<file path="src/rtl/mfp_ahb_botseq.sv">
// Bot command sequencer: a command FIFO of {ticks, motor} words played out on bot_ctrl,
// one tick per bot update edge. Define MFP_BOTSEQ_WATCHDOG_EN to build the RUN watchdog.
module mfp_ahb_botseq #(
  parameter int DEPTH      = 8,
  parameter int WDT_CYCLES = 50000000
) (
  input  logic                     HCLK,
  input  logic                     HRESETn,
  input  logic                     cmd_we,
  input  logic [15:0]              cmd_wdata,
  input  logic                     flush,
  input  logic                     bot_upd,
  output logic [7:0]               bot_ctrl,
  output logic                     int_ack,
  output logic                     cmd_full,
  output logic                     cmd_empty,
  output logic [$clog2(DEPTH):0]   cmd_count,
  output logic                     busy,
  output logic                     done,
  output logic                     ovf,
  output logic                     wdt_err
);

  localparam int AW = $clog2(DEPTH);
  localparam logic [AW:0] FULL_CNT = (AW+1)'(DEPTH);

  if (DEPTH < 2 || DEPTH > 16 || (DEPTH & (DEPTH - 1)) != 0 || WDT_CYCLES < 1) begin : g_bad_cfg
    $error("mfp_ahb_botseq: unsupported DEPTH/WDT_CYCLES");
  end

  typedef enum logic {IDLE, RUN} state_t;

  state_t        state;
  logic [15:0]   mem [DEPTH];
  logic [AW-1:0] wr_ptr, rd_ptr;
  logic [7:0]    tick;
  logic [15:0]   head;
  logic          upd_edge, wr, pop, fin, abort, wdt_trip;

  // int_ack doubles as the previous-cycle copy of bot_upd for edge detection
  assign upd_edge  = bot_upd & ~int_ack;
  assign head      = mem[rd_ptr];
  assign cmd_full  = (cmd_count == FULL_CNT);
  assign cmd_empty = (cmd_count == '0);
  assign busy      = (state == RUN);
  assign abort     = flush | wdt_trip;
  assign wr        = cmd_we & ~cmd_full & ~abort;

  // A command slot frees up in IDLE, while skipping 0-tick entries (tick == 0 in RUN),
  // or when the last tick of the current command is consumed.
  logic slot_free;
  assign slot_free = (state == IDLE) || (tick == 8'd0) || (upd_edge && tick == 8'd1);
  assign pop       = !abort && !cmd_empty && slot_free;
  assign fin       = !abort && busy && cmd_empty && slot_free;

`ifdef MFP_BOTSEQ_WATCHDOG_EN
  logic [31:0] wdt_cnt;

  assign wdt_trip = busy && !upd_edge && (wdt_cnt == 32'(WDT_CYCLES - 1));

  always_ff @(posedge HCLK or negedge HRESETn) begin
    if (!HRESETn) begin
      wdt_cnt <= '0;
      wdt_err <= 1'b0;
    end else begin
      if (!busy || upd_edge || wdt_trip) wdt_cnt <= '0;
      else                               wdt_cnt <= wdt_cnt + 32'd1;
      if (flush)         wdt_err <= 1'b0;
      else if (wdt_trip) wdt_err <= 1'b1;
    end
  end
`else
  assign wdt_trip = 1'b0;
  assign wdt_err  = 1'b0;
`endif

  // Storage is not reset; it is only read when cmd_count is nonzero
  always_ff @(posedge HCLK) begin
    if (wr) mem[wr_ptr] <= cmd_wdata;
  end

  always_ff @(posedge HCLK or negedge HRESETn) begin
    if (!HRESETn) begin
      state     <= IDLE;
      bot_ctrl  <= '0;
      tick      <= '0;
      int_ack   <= 1'b0;
      done      <= 1'b0;
      ovf       <= 1'b0;
      wr_ptr    <= '0;
      rd_ptr    <= '0;
      cmd_count <= '0;
    end else begin
      int_ack <= bot_upd;
      done    <= 1'b0;
      if (abort) begin
        state     <= IDLE;
        bot_ctrl  <= '0;
        tick      <= '0;
        ovf       <= 1'b0;
        wr_ptr    <= '0;
        rd_ptr    <= '0;
        cmd_count <= '0;
      end else begin
        if (cmd_we && cmd_full) ovf <= 1'b1;
        if (wr)  wr_ptr <= wr_ptr + 1'b1;
        if (pop) begin
          rd_ptr <= rd_ptr + 1'b1;
          tick   <= head[15:8];
          if (head[15:8] != 8'd0) begin
            bot_ctrl <= head[7:0];
            state    <= RUN;
          end
        end else if (fin) begin
          bot_ctrl <= '0;
          tick     <= '0;
          state    <= IDLE;
          done     <= 1'b1;
        end else if (busy && upd_edge && tick > 8'd1) begin
          tick <= tick - 8'd1;
        end
        case ({wr, pop})
          2'b10:   cmd_count <= cmd_count + 1'b1;
          2'b01:   cmd_count <= cmd_count - 1'b1;
          default: cmd_count <= cmd_count;
        endcase
      end
    end
  end

endmodule
</file>
<file path="config.mk">
export PLATFORM = ihp-sg13g2
export DESIGN_NAME = mfp_ahb_botseq
export DESIGN_NICKNAME = d
export VERILOG_FILES = /design/src/rtl/mfp_ahb_botseq.sv
export SDC_FILE = /design/constraint.sdc
export NUM_CORES = 1
export LEC_CHECK = 0
export ABC_AREA = 1
export BUFFER_PORTS_ARGS = -buffer_cell sg13g2_buf_4
export CAP_MARGIN = 40
export CELL_PAD_IN_SITES_DETAIL_PLACEMENT = 0
export CELL_PAD_IN_SITES_GLOBAL_PLACEMENT = 2
export CORE_UTILIZATION = 41
export DETAILED_ROUTE_END_ITERATION = 12
export GPL_ROUTABILITY_DRIVEN = 1
export PLACE_DENSITY_LB_ADDON = 0.1
export SYNTH_ARGS = -nofsm -noshare
export SYNTH_HDL_FRONTEND = slang
export SYNTH_SLANG_ARGS = --single-unit
</file>
<file path="constraint.sdc">
create_clock -name HCLK -period 2 [get_ports HCLK]
set_clock_uncertainty 0.15 [all_clocks]
set_input_delay 0.1 -clock HCLK [delete_from_list [all_inputs] [get_ports HCLK]]
set_output_delay 0.1 -clock HCLK [all_outputs]
set_load 0.01 [all_outputs]
</file>
==> results of run 1 <==
where the power goes:
group          total (mW)  switching (mW)  internal [mW]
clock network        3.44            1.07           2.37
logic                2.43            1.40           1.03
registers            5.87           0.342           5.53
per-stage QoR:
step,std cells,setup WS [ns]
after floorplan,963,0.5472
after global placement,1032,0.08605
after detailed placement,1032,0.02281
after CTS,1104,0.01764
after global routing,1108,0.003362
final,1108,0.1444
flip-flops by register name (all words and copies together), names as in the netlist:
name       count
bot_ctrl       8
mem          128
busy           1
tick           8
wr_ptr         3
cmd_count      4
done           1
rd_ptr         3
ovf            1
int_ack        1
cell usage in the layout, fill, tap and decap left out:
master         count
nor4_1             7
tielo              1
nand3_1           27
nand3b_1           2
tiehi            128
nand2b_1          30
or2_1              3
inv_8              2
buf_1             71
mux2_1             4
a21oi_2            2
nor3_1             8
buf_8             34
inv_2              6
nor2_1            23
nor2b_2            1
buf_2              7
inv_4              1
inv_1             54
dfrbpq_1         158
nor2_2            12
and2_1             2
a221oi_1          14
dlygate4sd3_1     21
buf_4             42
nor2b_1           19
nand2_2           16
a21o_1             6
o21ai_1          163
and3_1             1
buf_16            16
xnor2_1            3
nand2_1          171
nand4_1            1
a22oi_1           15
a21oi_1           37
worst max-delay path, stage by stage (launching register included):
cell and delay [ns]:
dfrbpq_1 0.25, buf_1 0.21, nand2b_1 0.09, nand3_1 0.07
a21oi_1 0.08, nor2_1 0.11, nand2_1 0.07, nor3_1 0.14
nand3_1 0.12, buf_4 0.10, nand2_2 0.04, buf_1 0.15
nand2_1 0.08, o21ai_1 0.05
area by class of cell:
cell class	count	area [sq um]
clock buffers	49	1504
clock inverters	2	10.89
fillers	1836	15140
inverters	61	373.8
multi-input cells	567	5060
flip-flops and latches	158	7740
tie cells	129	936.2
repair buffers	142	1555
worst paths after layout:
| path | cells past startpoint | slack [ns] | endpoint | startpoint |
|---|---|---|---|---|
| worst max register to register | 13 | 0.14 | bot_ctrl[5]$_DFFE_PN0P_ | rd_ptr[0]$_DFFE_PN0P_ |
| min in group asynchronous | 2 | 0.15 | cmd_count[2]$_DFFE_PN0P_ | HRESETn |
| worst max-delay path | 13 | 0.14 | bot_ctrl[5]$_DFFE_PN0P_ | rd_ptr[0]$_DFFE_PN0P_ |
| worst min-delay path | 2 | 0.05 | int_ack$_DFF_PN0_ | bot_upd |
| max in group asynchronous | 4 | 1.05 | wr_ptr[0]$_DFFE_PN0P_ | HRESETn |
| worst min register to register | 2 | 0.14 | mem[7][2]$_DFFE_PP_ | mem[7][2]$_DFFE_PP_ |
metal layers:
metal	share of wire	global-route usage
Metal5	0.000037	0
Metal4	0.014	0.001392
Metal3	0.48	0.1356
Metal2	0.50	0.1801
repair_timing:
action,CTS,global route
endpoints found under the setup margin,0,10
gates resized for setup,0,3
endpoints found under the hold margin,155,0
setup buffers,0,4
hold buffers,21,0
cells in the mapped netlist, types with 3 or more instances:
library cell and number:
a22oi_1 15, inv_2 6, inv_1 52, or2_1 3
xnor2_1 3, dfrbpq_1 158, nor4_1 7, a21oi_1 37
buf_4 3, a221oi_1 14, nor2b_1 19, nand2_2 16
nor3_1 8, nor2_2 12, nand3_1 27, nand2b_1 30
mux2_1 4, buf_8 5, a21o_1 6, o21ai_1 163
nor2_1 23, buf_2 21, nand2_1 171, buf_1 19
kinds of logic (layout without fill, tap and decap cells):
logic type,count (synthesis),count (layout),share of synthesized area
AND/OR/NAND/NOR,323,323,0.1943
AO/OA/AOI/OAI,237,237,0.1671
flip-flops,158,158,0.5659
buffers and inverters,109,254,0.06314
multiplexers,4,4,0.005306
XOR/XNOR,3,3,0.003184
other,2,129,0.001061
==> metrics.yaml, run 1 <==
area_growth_pct: 25.60
max_slew_margin: 0.8530
max_freq_ghz: 0.5389
die_area_sq_um: 47370
final_hold_viol_count: 0
cp_max_fo: 8
finalWirelength_um: 27350
drive_gt1_frac: 0.1255
hpwlAfterDp_um: 20460
path_clk_slew_ns: 0.03
hold_ws_ns: 0.05337
netlist_instances: 836
drv_cap: 0
rsz0062_at_grt: "false"
finalSetupViolations: 0
numCtsBuffers: 49
drv_slew: 0
wl_metal2_um: 13770
fin_crit_ns: 1.856
vias: 6277
fin_crit_sh: 0.9278
grt_pass1_wl_um: 43160
wl_metal4_um: 374
io_buffers: 38
antenna_found_initial: 0
hold_path_class: "primary input to flip-flop"
route.metal3.wl_um: 13200
fp.coreArea_sq_um: 32320
ant_nets: 0
ios: 40
drc: 0
start_util: 0.4232
synthFlopType: "dfrbpq_1"
synth_top_area_frac: 0.5659
avgRoutedWirePerCell_um: 24.68
avgSynthCellArea_sq_um: 16.36
dr.pass1.iters: 4
htree_num_levels: 5
netlist_top_cells_area: "dfrbpq_1, o21ai_1, nand2_1, a21oi_1, inv_1"
synth.distinct_cells: 34
netlist_area_sq_um: 13680
placed_cell_area_sq_um: 15260
clk_latency_ns: 0.37
path_class: "flip-flop to flip-flop"
grt_pass1_vias: 6601
clock_path_buffers: 3
drt-vias-per-instance: 5.665
stdcell_area_sq_um: 17180
failed_checks: "max-fanout violations"
required_ns: 2.08
worstPathArrival_ns: 1.94
fin_util: 0.5316
finalNetCount: 1129
ys_seq_area_frac: 0.5659
cts.sink_count: 158
drv_fanout: 1
gp_congestion: 0.4825
grt_overflow_total: 0
dieHeight_um: 217.7
drt_iter0_drc: 195
grt_usage: 0.07819
setup.worst_path.end_class: "flip-flop"
power_leakage_nw: 1048
status: "complete, but fails checks"
ys_seq_elements: 158
cp-start-kind: "flip-flop"
taps: 0
tightest_slew_ns: 0.3686
cts-root-buf: "buf_8"
die_w_um: 217.7
cts_tree: "built"
peakVddDrop_v: 0.01223
finalSetupTns_ns: 0
diodes: 0
ys_warn_count: 1
pwr_density_cell_nw_per_um2: 683.6
yosysTopAreaCell: "dfrbpq_1"
finalPower_mw: 11.74
fp-row-count: 47
grt_max_degree: 17
Power figures use the tool's default switching activity.
==> run 2: changes to the inputs <==
--- a/config.mk
+++ b/config.mk
@@ -8,12 +8,9 @@
 export ABC_AREA = 1
 export BUFFER_PORTS_ARGS = -buffer_cell sg13g2_buf_4
 export CAP_MARGIN = 40
-export CELL_PAD_IN_SITES_DETAIL_PLACEMENT = 0
-export CELL_PAD_IN_SITES_GLOBAL_PLACEMENT = 2
-export CORE_UTILIZATION = 41
+export CORE_UTILIZATION = 44
 export DETAILED_ROUTE_END_ITERATION = 12
 export GPL_ROUTABILITY_DRIVEN = 1
-export PLACE_DENSITY_LB_ADDON = 0.1
 export SYNTH_ARGS = -nofsm -noshare
 export SYNTH_HDL_FRONTEND = slang
 export SYNTH_SLANG_ARGS = --single-unit
==> run 2 against run 1 <==
The flow still finishes with violations (max-fanout violations). Worst hold slack better by 0.0033 ns. Highest routed layer is now Metal4. Sequential power about the same. Largest power group unchanged. Routed wire length down 4.6%. Die area down 5.7%. Power down 0.57%. Sequential share of layout area down 0.085 points. Critical path depth down 1. First-iteration DRC count up 37%. Critical endpoint unchanged. Core utilization up 3.2 points. Global-route usage up 0.14 points.
==> metrics.yaml, run 2 (synthesized netlist as in run 1, its figures left out) <==
grt_pass1_wl_um: 40980  # was 43,160 um
drive_gt1_frac: 0.1279  # was 0.1255
path_class: "flip-flop to flip-flop"  # unchanged
numCtsBuffers: 49  # unchanged
status: "complete, but fails checks"  # unchanged
reg2reg_to: "bot_ctrl[5]$_DFFE_PN0P_"  # unchanged
tightest_slew_ns: 0.3262  # was 0.3686 ns
max_slew_margin: 0.8699  # was 0.8530
ant_nets: 0  # unchanged
setup.worst_path.end_class: "flip-flop"  # unchanged
cp-startpoint: "rd_ptr[0]$_DFFE_PN0P_"  # unchanged
cp-start-kind: "flip-flop"  # unchanged
cts.sink_count: 158  # unchanged
finalNetCount: 1131  # was 1,129
clk_latency_ns: 0.37  # about the same
grt_max_degree: 17  # unchanged
cp-endpoint: "bot_ctrl[5]$_DFFE_PN0P_"  # unchanged
area_growth_pct: 25.84  # was 25.60%
finalSetupViolations: 0  # unchanged
fp.coreArea_sq_um: 30550  # was 32,320 sq um
final_hold_viol_count: 0  # unchanged
final_cell_mix: "nand2_1, o21ai_1, dfrbpq_1"  # unchanged
dr.pass1.iters: 4  # unchanged
gp_congestion: 0.4623  # was 0.4825
reg2reg_depth: 12  # was 13
pwr_density_cell_nw_per_um2: 678.4  # was 683.6 nW/um^2
die_area_sq_um: 44660  # was 47,370 sq um
max_freq_ghz: 0.5453  # was 0.5389 GHz
cts_tree: "built"  # unchanged
vias: 6223  # was 6,277
fin_crit_ns: 1.834  # was 1.856 ns
place_ws_ns: 0.1202  # was 0.02281 ns
dieHeight_um: 211.3  # was 217.7 um
failed_checks: "max-fanout violations"  # unchanged
diodes: 0  # unchanged
hpwlAfterDp_um: 19160  # was 20,460 um
path_clk_slew_ns: 0.03  # about the same
start_util: 0.4478  # was 0.4232
rrSetupSlack_ns: 0.17  # was 0.14 ns
drv_slew: 0  # unchanged
peakVddDrop_v: 0.01206  # was 0.01223 V
hold_path_class: "primary input to flip-flop"  # unchanged
layout_commonest_cell: "nand2_1"  # unchanged
antenna_found_initial: 0  # unchanged
worstPathArrival_ns: 1.92  # was 1.94 ns
fin_util: 0.5635  # was 0.5316
grt_pass1_vias: 6405  # was 6,601
largest_reg_flops: 128  # unchanged
avgRoutedWirePerCell_um: 23.51  # was 24.68 um
taps: 0  # unchanged
rr_startpoint: "rd_ptr[0]$_DFFE_PN0P_"  # unchanged
rsz0062_at_grt: "false"  # unchanged
drt-vias-per-instance: 5.606  # was 5.665
drt_iter0_drc: 268  # was 195
htree_num_levels: 5  # unchanged
min_path_cells: 2  # unchanged
drv_cap: 0  # unchanged
power_leakage_nw: 934.1  # was 1048 nW
finalWirelength_um: 26100  # was 27,350 um
cts-root-buf: "buf_8"  # unchanged
largest_register: "mem"  # unchanged
io_buffers: 38  # unchanged
clock_path_buffers: 3  # unchanged
die_w_um: 211.3  # was 217.7 um
fp-row-count: 46  # was 47
fin_crit_sh: 0.9169  # was 0.9278
setup_slack_ns: 0.1661  # was 0.1444 ns
grt_overflow_total: 0  # unchanged
required_ns: 2.09  # was 2.08 ns
grt_usage: 0.07955  # was 0.07819
drv_fanout: 1  # unchanged
cp_max_fo: 8  # unchanged
reg.largest.list: "mem x128, bot_ctrl x8, tick x8"  # unchanged
hold_ws_ns: 0.05662  # was 0.05337 ns
finalPower_mw: 11.68  # was 11.74 mW
finalSetupTns_ns: 0  # unchanged
ios: 40  # unchanged
drc: 0  # unchanged
-- run 2: changes by cell type in the layout (fill, tap and decap cells not counted), sizes merged --
cell and change:
buf +2
-- run 2: cell type report --
class / instances / area [sq um]
clock inverter: 2 / 10.89
timing repair buffer: 144 / 1588
inverter: 61 / 373.8
fill: 1699 / 13330
clock buffer: 49 / 1504
multi-input combinational: 567 / 5060
tie: 129 / 936.2
sequential: 158 / 7740
-- run 2: worst min-delay path by stage --
stage / startpoint / to / slack [ns]
6_report: bot_upd / int_ack$_DFF_PN0_ / 0.06
2_1_floorplan: bot_upd / int_ack$_DFF_PN0_ / -0.02
5_1_grt: bot_upd / int_ack$_DFF_PN0_ / 0.02
4_1_cts: bot_upd / int_ack$_DFF_PN0_ / 0.04
3_3_place_gp: bot_upd / int_ack$_DFF_PN0_ / 0.05
3_5_place_dp: bot_upd / int_ack$_DFF_PN0_ / 0.05
-- run 2: power breakdown --
group / total (mW) / switching (mW) / internal (mW)
registers: 5.90 / 0.364 / 5.53
clock network: 3.41 / 1.04 / 2.37
logic: 2.36 / 1.33 / 1.03
total: 11.7 / 2.74 / 8.94
-- run 2: metal layers --
| layer | wire length, um | global-route usage | up-vias |
|---|---|---|---|
| Metal5 | 0 | 0 | - |
| Metal4 | 574 | 0.0007927 | 0 |
| Metal3 | 12760 | 0.1412 | 97 |
| Metal2 | 12760 | 0.1795 | 2781 |
| Metal1 | - | - | 3345 |
-- run 2: per-stage QoR --
stage | instance area, sq um | instances
2_1_floorplan | 14600 | 963
4_1_cts | 17180 | 1106
3_5_place_dp | 15320 | 1034
5_1_grt | 17210 | 1110
3_3_place_gp | 15320 | 1034
6_report | 17210 | 1110
-- run 2: critical path, cell delays in order (launching register included) --
cell	delay [ns]
dfrbpq_1	0.24
buf_2	0.17
buf_1	0.13
nand2b_1	0.07
nand3_1	0.04
and3_1	0.13
a21oi_1	0.05
nor3_1	0.16
nand3_1	0.22
nand2_2	0.07
buf_1	0.15
nand2_1	0.08
o21ai_1	0.05
-- run 2: what timing repair did --
item / in CTS / in global routing
endpoints found under the setup margin: 0 / 11
setup buffers: 0 / 4
endpoints found under the hold margin: 163 / 0
resized for setup: 0 / 1
hold buffers: 21 / 0
==> run 3: changes to the inputs <==
==> constraint.sdc (replaced) <==
create_clock -name HCLK -period 2.08 [get_ports HCLK]
set_clock_uncertainty 0.15 [all_clocks]
set_input_delay 0.104 -clock HCLK [delete_from_list [all_inputs] [get_ports HCLK]]
set_output_delay 0.104 -clock HCLK [all_outputs]
set_load 0.01 [all_outputs]
==> run 3 against run 2 <==
The flow still finishes with violations (max-fanout violations). Critical path depth is 1 lower. Sequential power shrank 4.2%. Maximum frequency is 3.1% lower. Clock-buffer cell count is the same. Worst hold slack better by 0.0033 ns. Global-route usage down 0.18 points. Largest power group unchanged.
==> metrics.yaml, run 3 (synthesized netlist as in run 1, its figures left out) <==
taps: 0  # unchanged
grt_pass1_vias: 6488  # was 6,405
drive_gt1_frac: 0.1222  # was 0.1279
multi_input_area_sq_um: 5060  # unchanged
largest_register: "mem"  # unchanged
hpwlAfterDp_um: 18680  # was 19,160 um
critPathMaxStageDelay_ns: 0.23  # was 0.24 ns
grt_pass1_wl_um: 40590  # was 40,980 um
power.switching_mw: 2.643  # was 2.740 mW
failed_checks: "max-fanout violations"  # unchanged
htree_num_levels: 5  # unchanged
fp-row-count: 46  # unchanged
finalNetCount: 1118  # was 1,131
die_w_um: 211.3  # unchanged
drv_fanout: 1  # unchanged
finalWirelength_um: 25550  # was 26,100 um
p_int_mw: 8.561  # was 8.936 mW
final_cell_mix: "nand2_1, o21ai_1, dfrbpq_1"  # unchanged
drc: 0  # unchanged
start_util: 0.4478  # unchanged
crit_chain: "buf_1 > nor2_1 > nor3_1 > a221oi_1 > a21oi_1 > nor3_1 > nand3_1 > nand2_2 > buf_1 > nand2_1 > o21ai_1"  # was buf_2 > buf_1 > nand2b_1 > nand3_1 > and3_1 > a21oi_1 > nor3_1 > nand3_1 > nand2_2 > buf_1 > nand2_1 > o21ai_1
drv_slew: 0  # unchanged
cts_tree: "built"  # unchanged
setup.worst_path.end_class: "flip-flop"  # unchanged
critPathSlowestCell: "dfrbpq_2"  # was dfrbpq_1
io_buffers: 38  # unchanged
peakVddDrop_v: 0.01463  # was 0.01206 V
largest_reg_flops: 128  # unchanged
drv_cap: 0  # unchanged
fin_crit_sh: 0.9095  # was 0.9169
max_slew_margin: 0.8746  # was 0.8699
area_growth_pct: 24.82  # was 25.84%
grt_max_degree: 17  # unchanged
ios: 40  # unchanged
drt-vias-per-instance: 5.606  # about the same
numCtsBuffers: 49  # unchanged
layout_commonest_cell: "nand2_1"  # unchanged
pwr-share-seq: 0.504  # was 0.505
place_ws_ns: 0.06040  # was 0.1202 ns
drt_iter0_drc: 226  # was 268
required_ns: 2.17  # was 2.09 ns
cp_max_fo: 8  # unchanged
dieHeight_um: 211.3  # unchanged
setup_slack_ns: 0.1881  # was 0.1661 ns
clk_latency_ns: 0.37  # about the same
grt_usage: 0.07779  # was 0.07955
hold_ws_ns: 0.05992  # was 0.05662 ns
hold_path_class: "primary input to flip-flop"  # unchanged
ant_nets: 0  # unchanged
antenna_found_initial: 0  # unchanged
finalPower_mw: 11.20  # was 11.68 mW
pwr_density_cell_nw_per_um2: 656.3  # was 678.4 nW/um^2
p_sw_frac: 0.2359  # was 0.2346
power_leakage_nw: 945.3  # was 934.1 nW
seq_area_sq_um: 7742  # was 7740 sq um
path_class: "flip-flop to flip-flop"  # unchanged
clock_path_buffers: 3  # unchanged
tightest_slew_ns: 0.3145  # was 0.3262 ns
comb_power_share: 0.203  # was 0.202
final_hold_viol_count: 0  # unchanged
finalSetupTns_ns: 0  # unchanged
cts.sink_count: 158  # unchanged
vias: 6150  # was 6,223
diodes: 0  # unchanged
p_clk_frac: 0.293  # was 0.292
finalSetupViolations: 0  # unchanged
worstPathArrival_ns: 1.98  # was 1.92 ns
status: "complete, but fails checks"  # unchanged
path_clk_slew_ns: 0.03  # about the same
rsz0062_at_grt: "false"  # unchanged
gp_congestion: 0.4757  # was 0.4623
grt_overflow_total: 0  # unchanged
fill_cells: 1686  # was 1,699
dr.pass1.iters: 4  # unchanged
cp-start-kind: "flip-flop"  # unchanged
reg.largest.list: "mem x128, bot_ctrl x8, tick x8"  # unchanged
avgRoutedWirePerCell_um: 23.29  # was 23.51 um
max_freq_ghz: 0.5286  # was 0.5453 GHz
fin_util: 0.5589  # was 0.5635
die_area_sq_um: 44660  # unchanged
fp.coreArea_sq_um: 30550  # unchanged
fin_crit_ns: 1.892  # was 1.834 ns
cts-root-buf: "buf_8"  # unchanged
-- run 3: changes by cell type in the layout (fill, tap and decap cells not counted) --
| cell | before | now |
|---|---|---|
| buf_1 | 70 | 66 |
| buf_2 | 6 | 5 |
| buf_4 | 47 | 38 |
| buf_8 | 33 | 34 |
| dfrbpq_1 | 158 | 157 |
| dfrbpq_2 | 0 | 1 |
| inv_2 | 6 | 5 |
| inv_4 | 1 | 2 |
-- run 3: worst paths after layout --
kind                                       start                 endpoint  slack (ns)  cells past startpoint
max in group asynchronous                HRESETn    rd_ptr[1]$_DFFE_PN0P_        1.10                      4
hold / removal                           bot_upd        int_ack$_DFF_PN0_        0.06                      2
setup reg to reg           rd_ptr[0]$_DFFE_PN0P_  bot_ctrl[1]$_DFFE_PN0P_        0.19                     11
hold reg to reg              mem[7][2]$_DFFE_PP_      mem[7][2]$_DFFE_PP_        0.14                      2
setup / recovery           rd_ptr[0]$_DFFE_PN0P_  bot_ctrl[1]$_DFFE_PN0P_        0.19                     11
min in group asynchronous                HRESETn  bot_ctrl[0]$_DFFE_PN0P_        0.15                      2
-- run 3: timing repair --
| item | 4_1_cts | 5_1_grt |
|---|---|---|
| endpoints found under the setup margin | 0 | 8 |
| endpoints found under the hold margin | 163 | 0 |
| gates resized for setup | 0 | 2 |
| setup buffers | 0 | 1 |
| hold buffers | 21 | 0 |
-- run 3: routing by layer --
metal | track usage | wire [um]
Metal5 | 0 | 0
Metal4 | 0 | 240
Metal3 | 0.1368 | 12360
Metal2 | 0.1780 | 12950
-- run 3: area by class of cell --
class / instances / share of cell area
Inverter: 61 / 0.02210
Clock inverter: 2 / 0.0006376
Tie cell: 129 / 0.05484
Sequential cell: 158 / 0.4535
Timing Repair Buffer: 131 / 0.08448
Clock buffer: 49 / 0.08810
Multi-Input combinational cell: 567 / 0.2964
-- run 3: worst max-delay path: cells and delay by family, from the launching register on --
family,cells,cell delay (ns)
flip-flops,1,0.23
AND/OR/NAND/NOR,6,0.73
AO/OA/AOI/OAI,3,0.30
buffers and inverters,2,0.36
-- run 3: through the flow --
step,std cells,cell area [sq um]
2_1_floorplan,963,14600
3_3_place_gp,1024,15190
3_5_place_dp,1024,15190
4_1_cts,1096,17040
5_1_grt,1097,17070
6_report,1097,17070
-- run 3: power by group through the flow --
stage               combinational [mW]  sequential, mW  clock (mW)
global placement                  2.18            5.67           0
detailed placement                2.21            5.67           0
CTS                               2.26            5.65        3.31
global route                      2.56            5.71        3.45
floorplan                         1.59            5.59           0
finish                            2.27            5.65        3.29
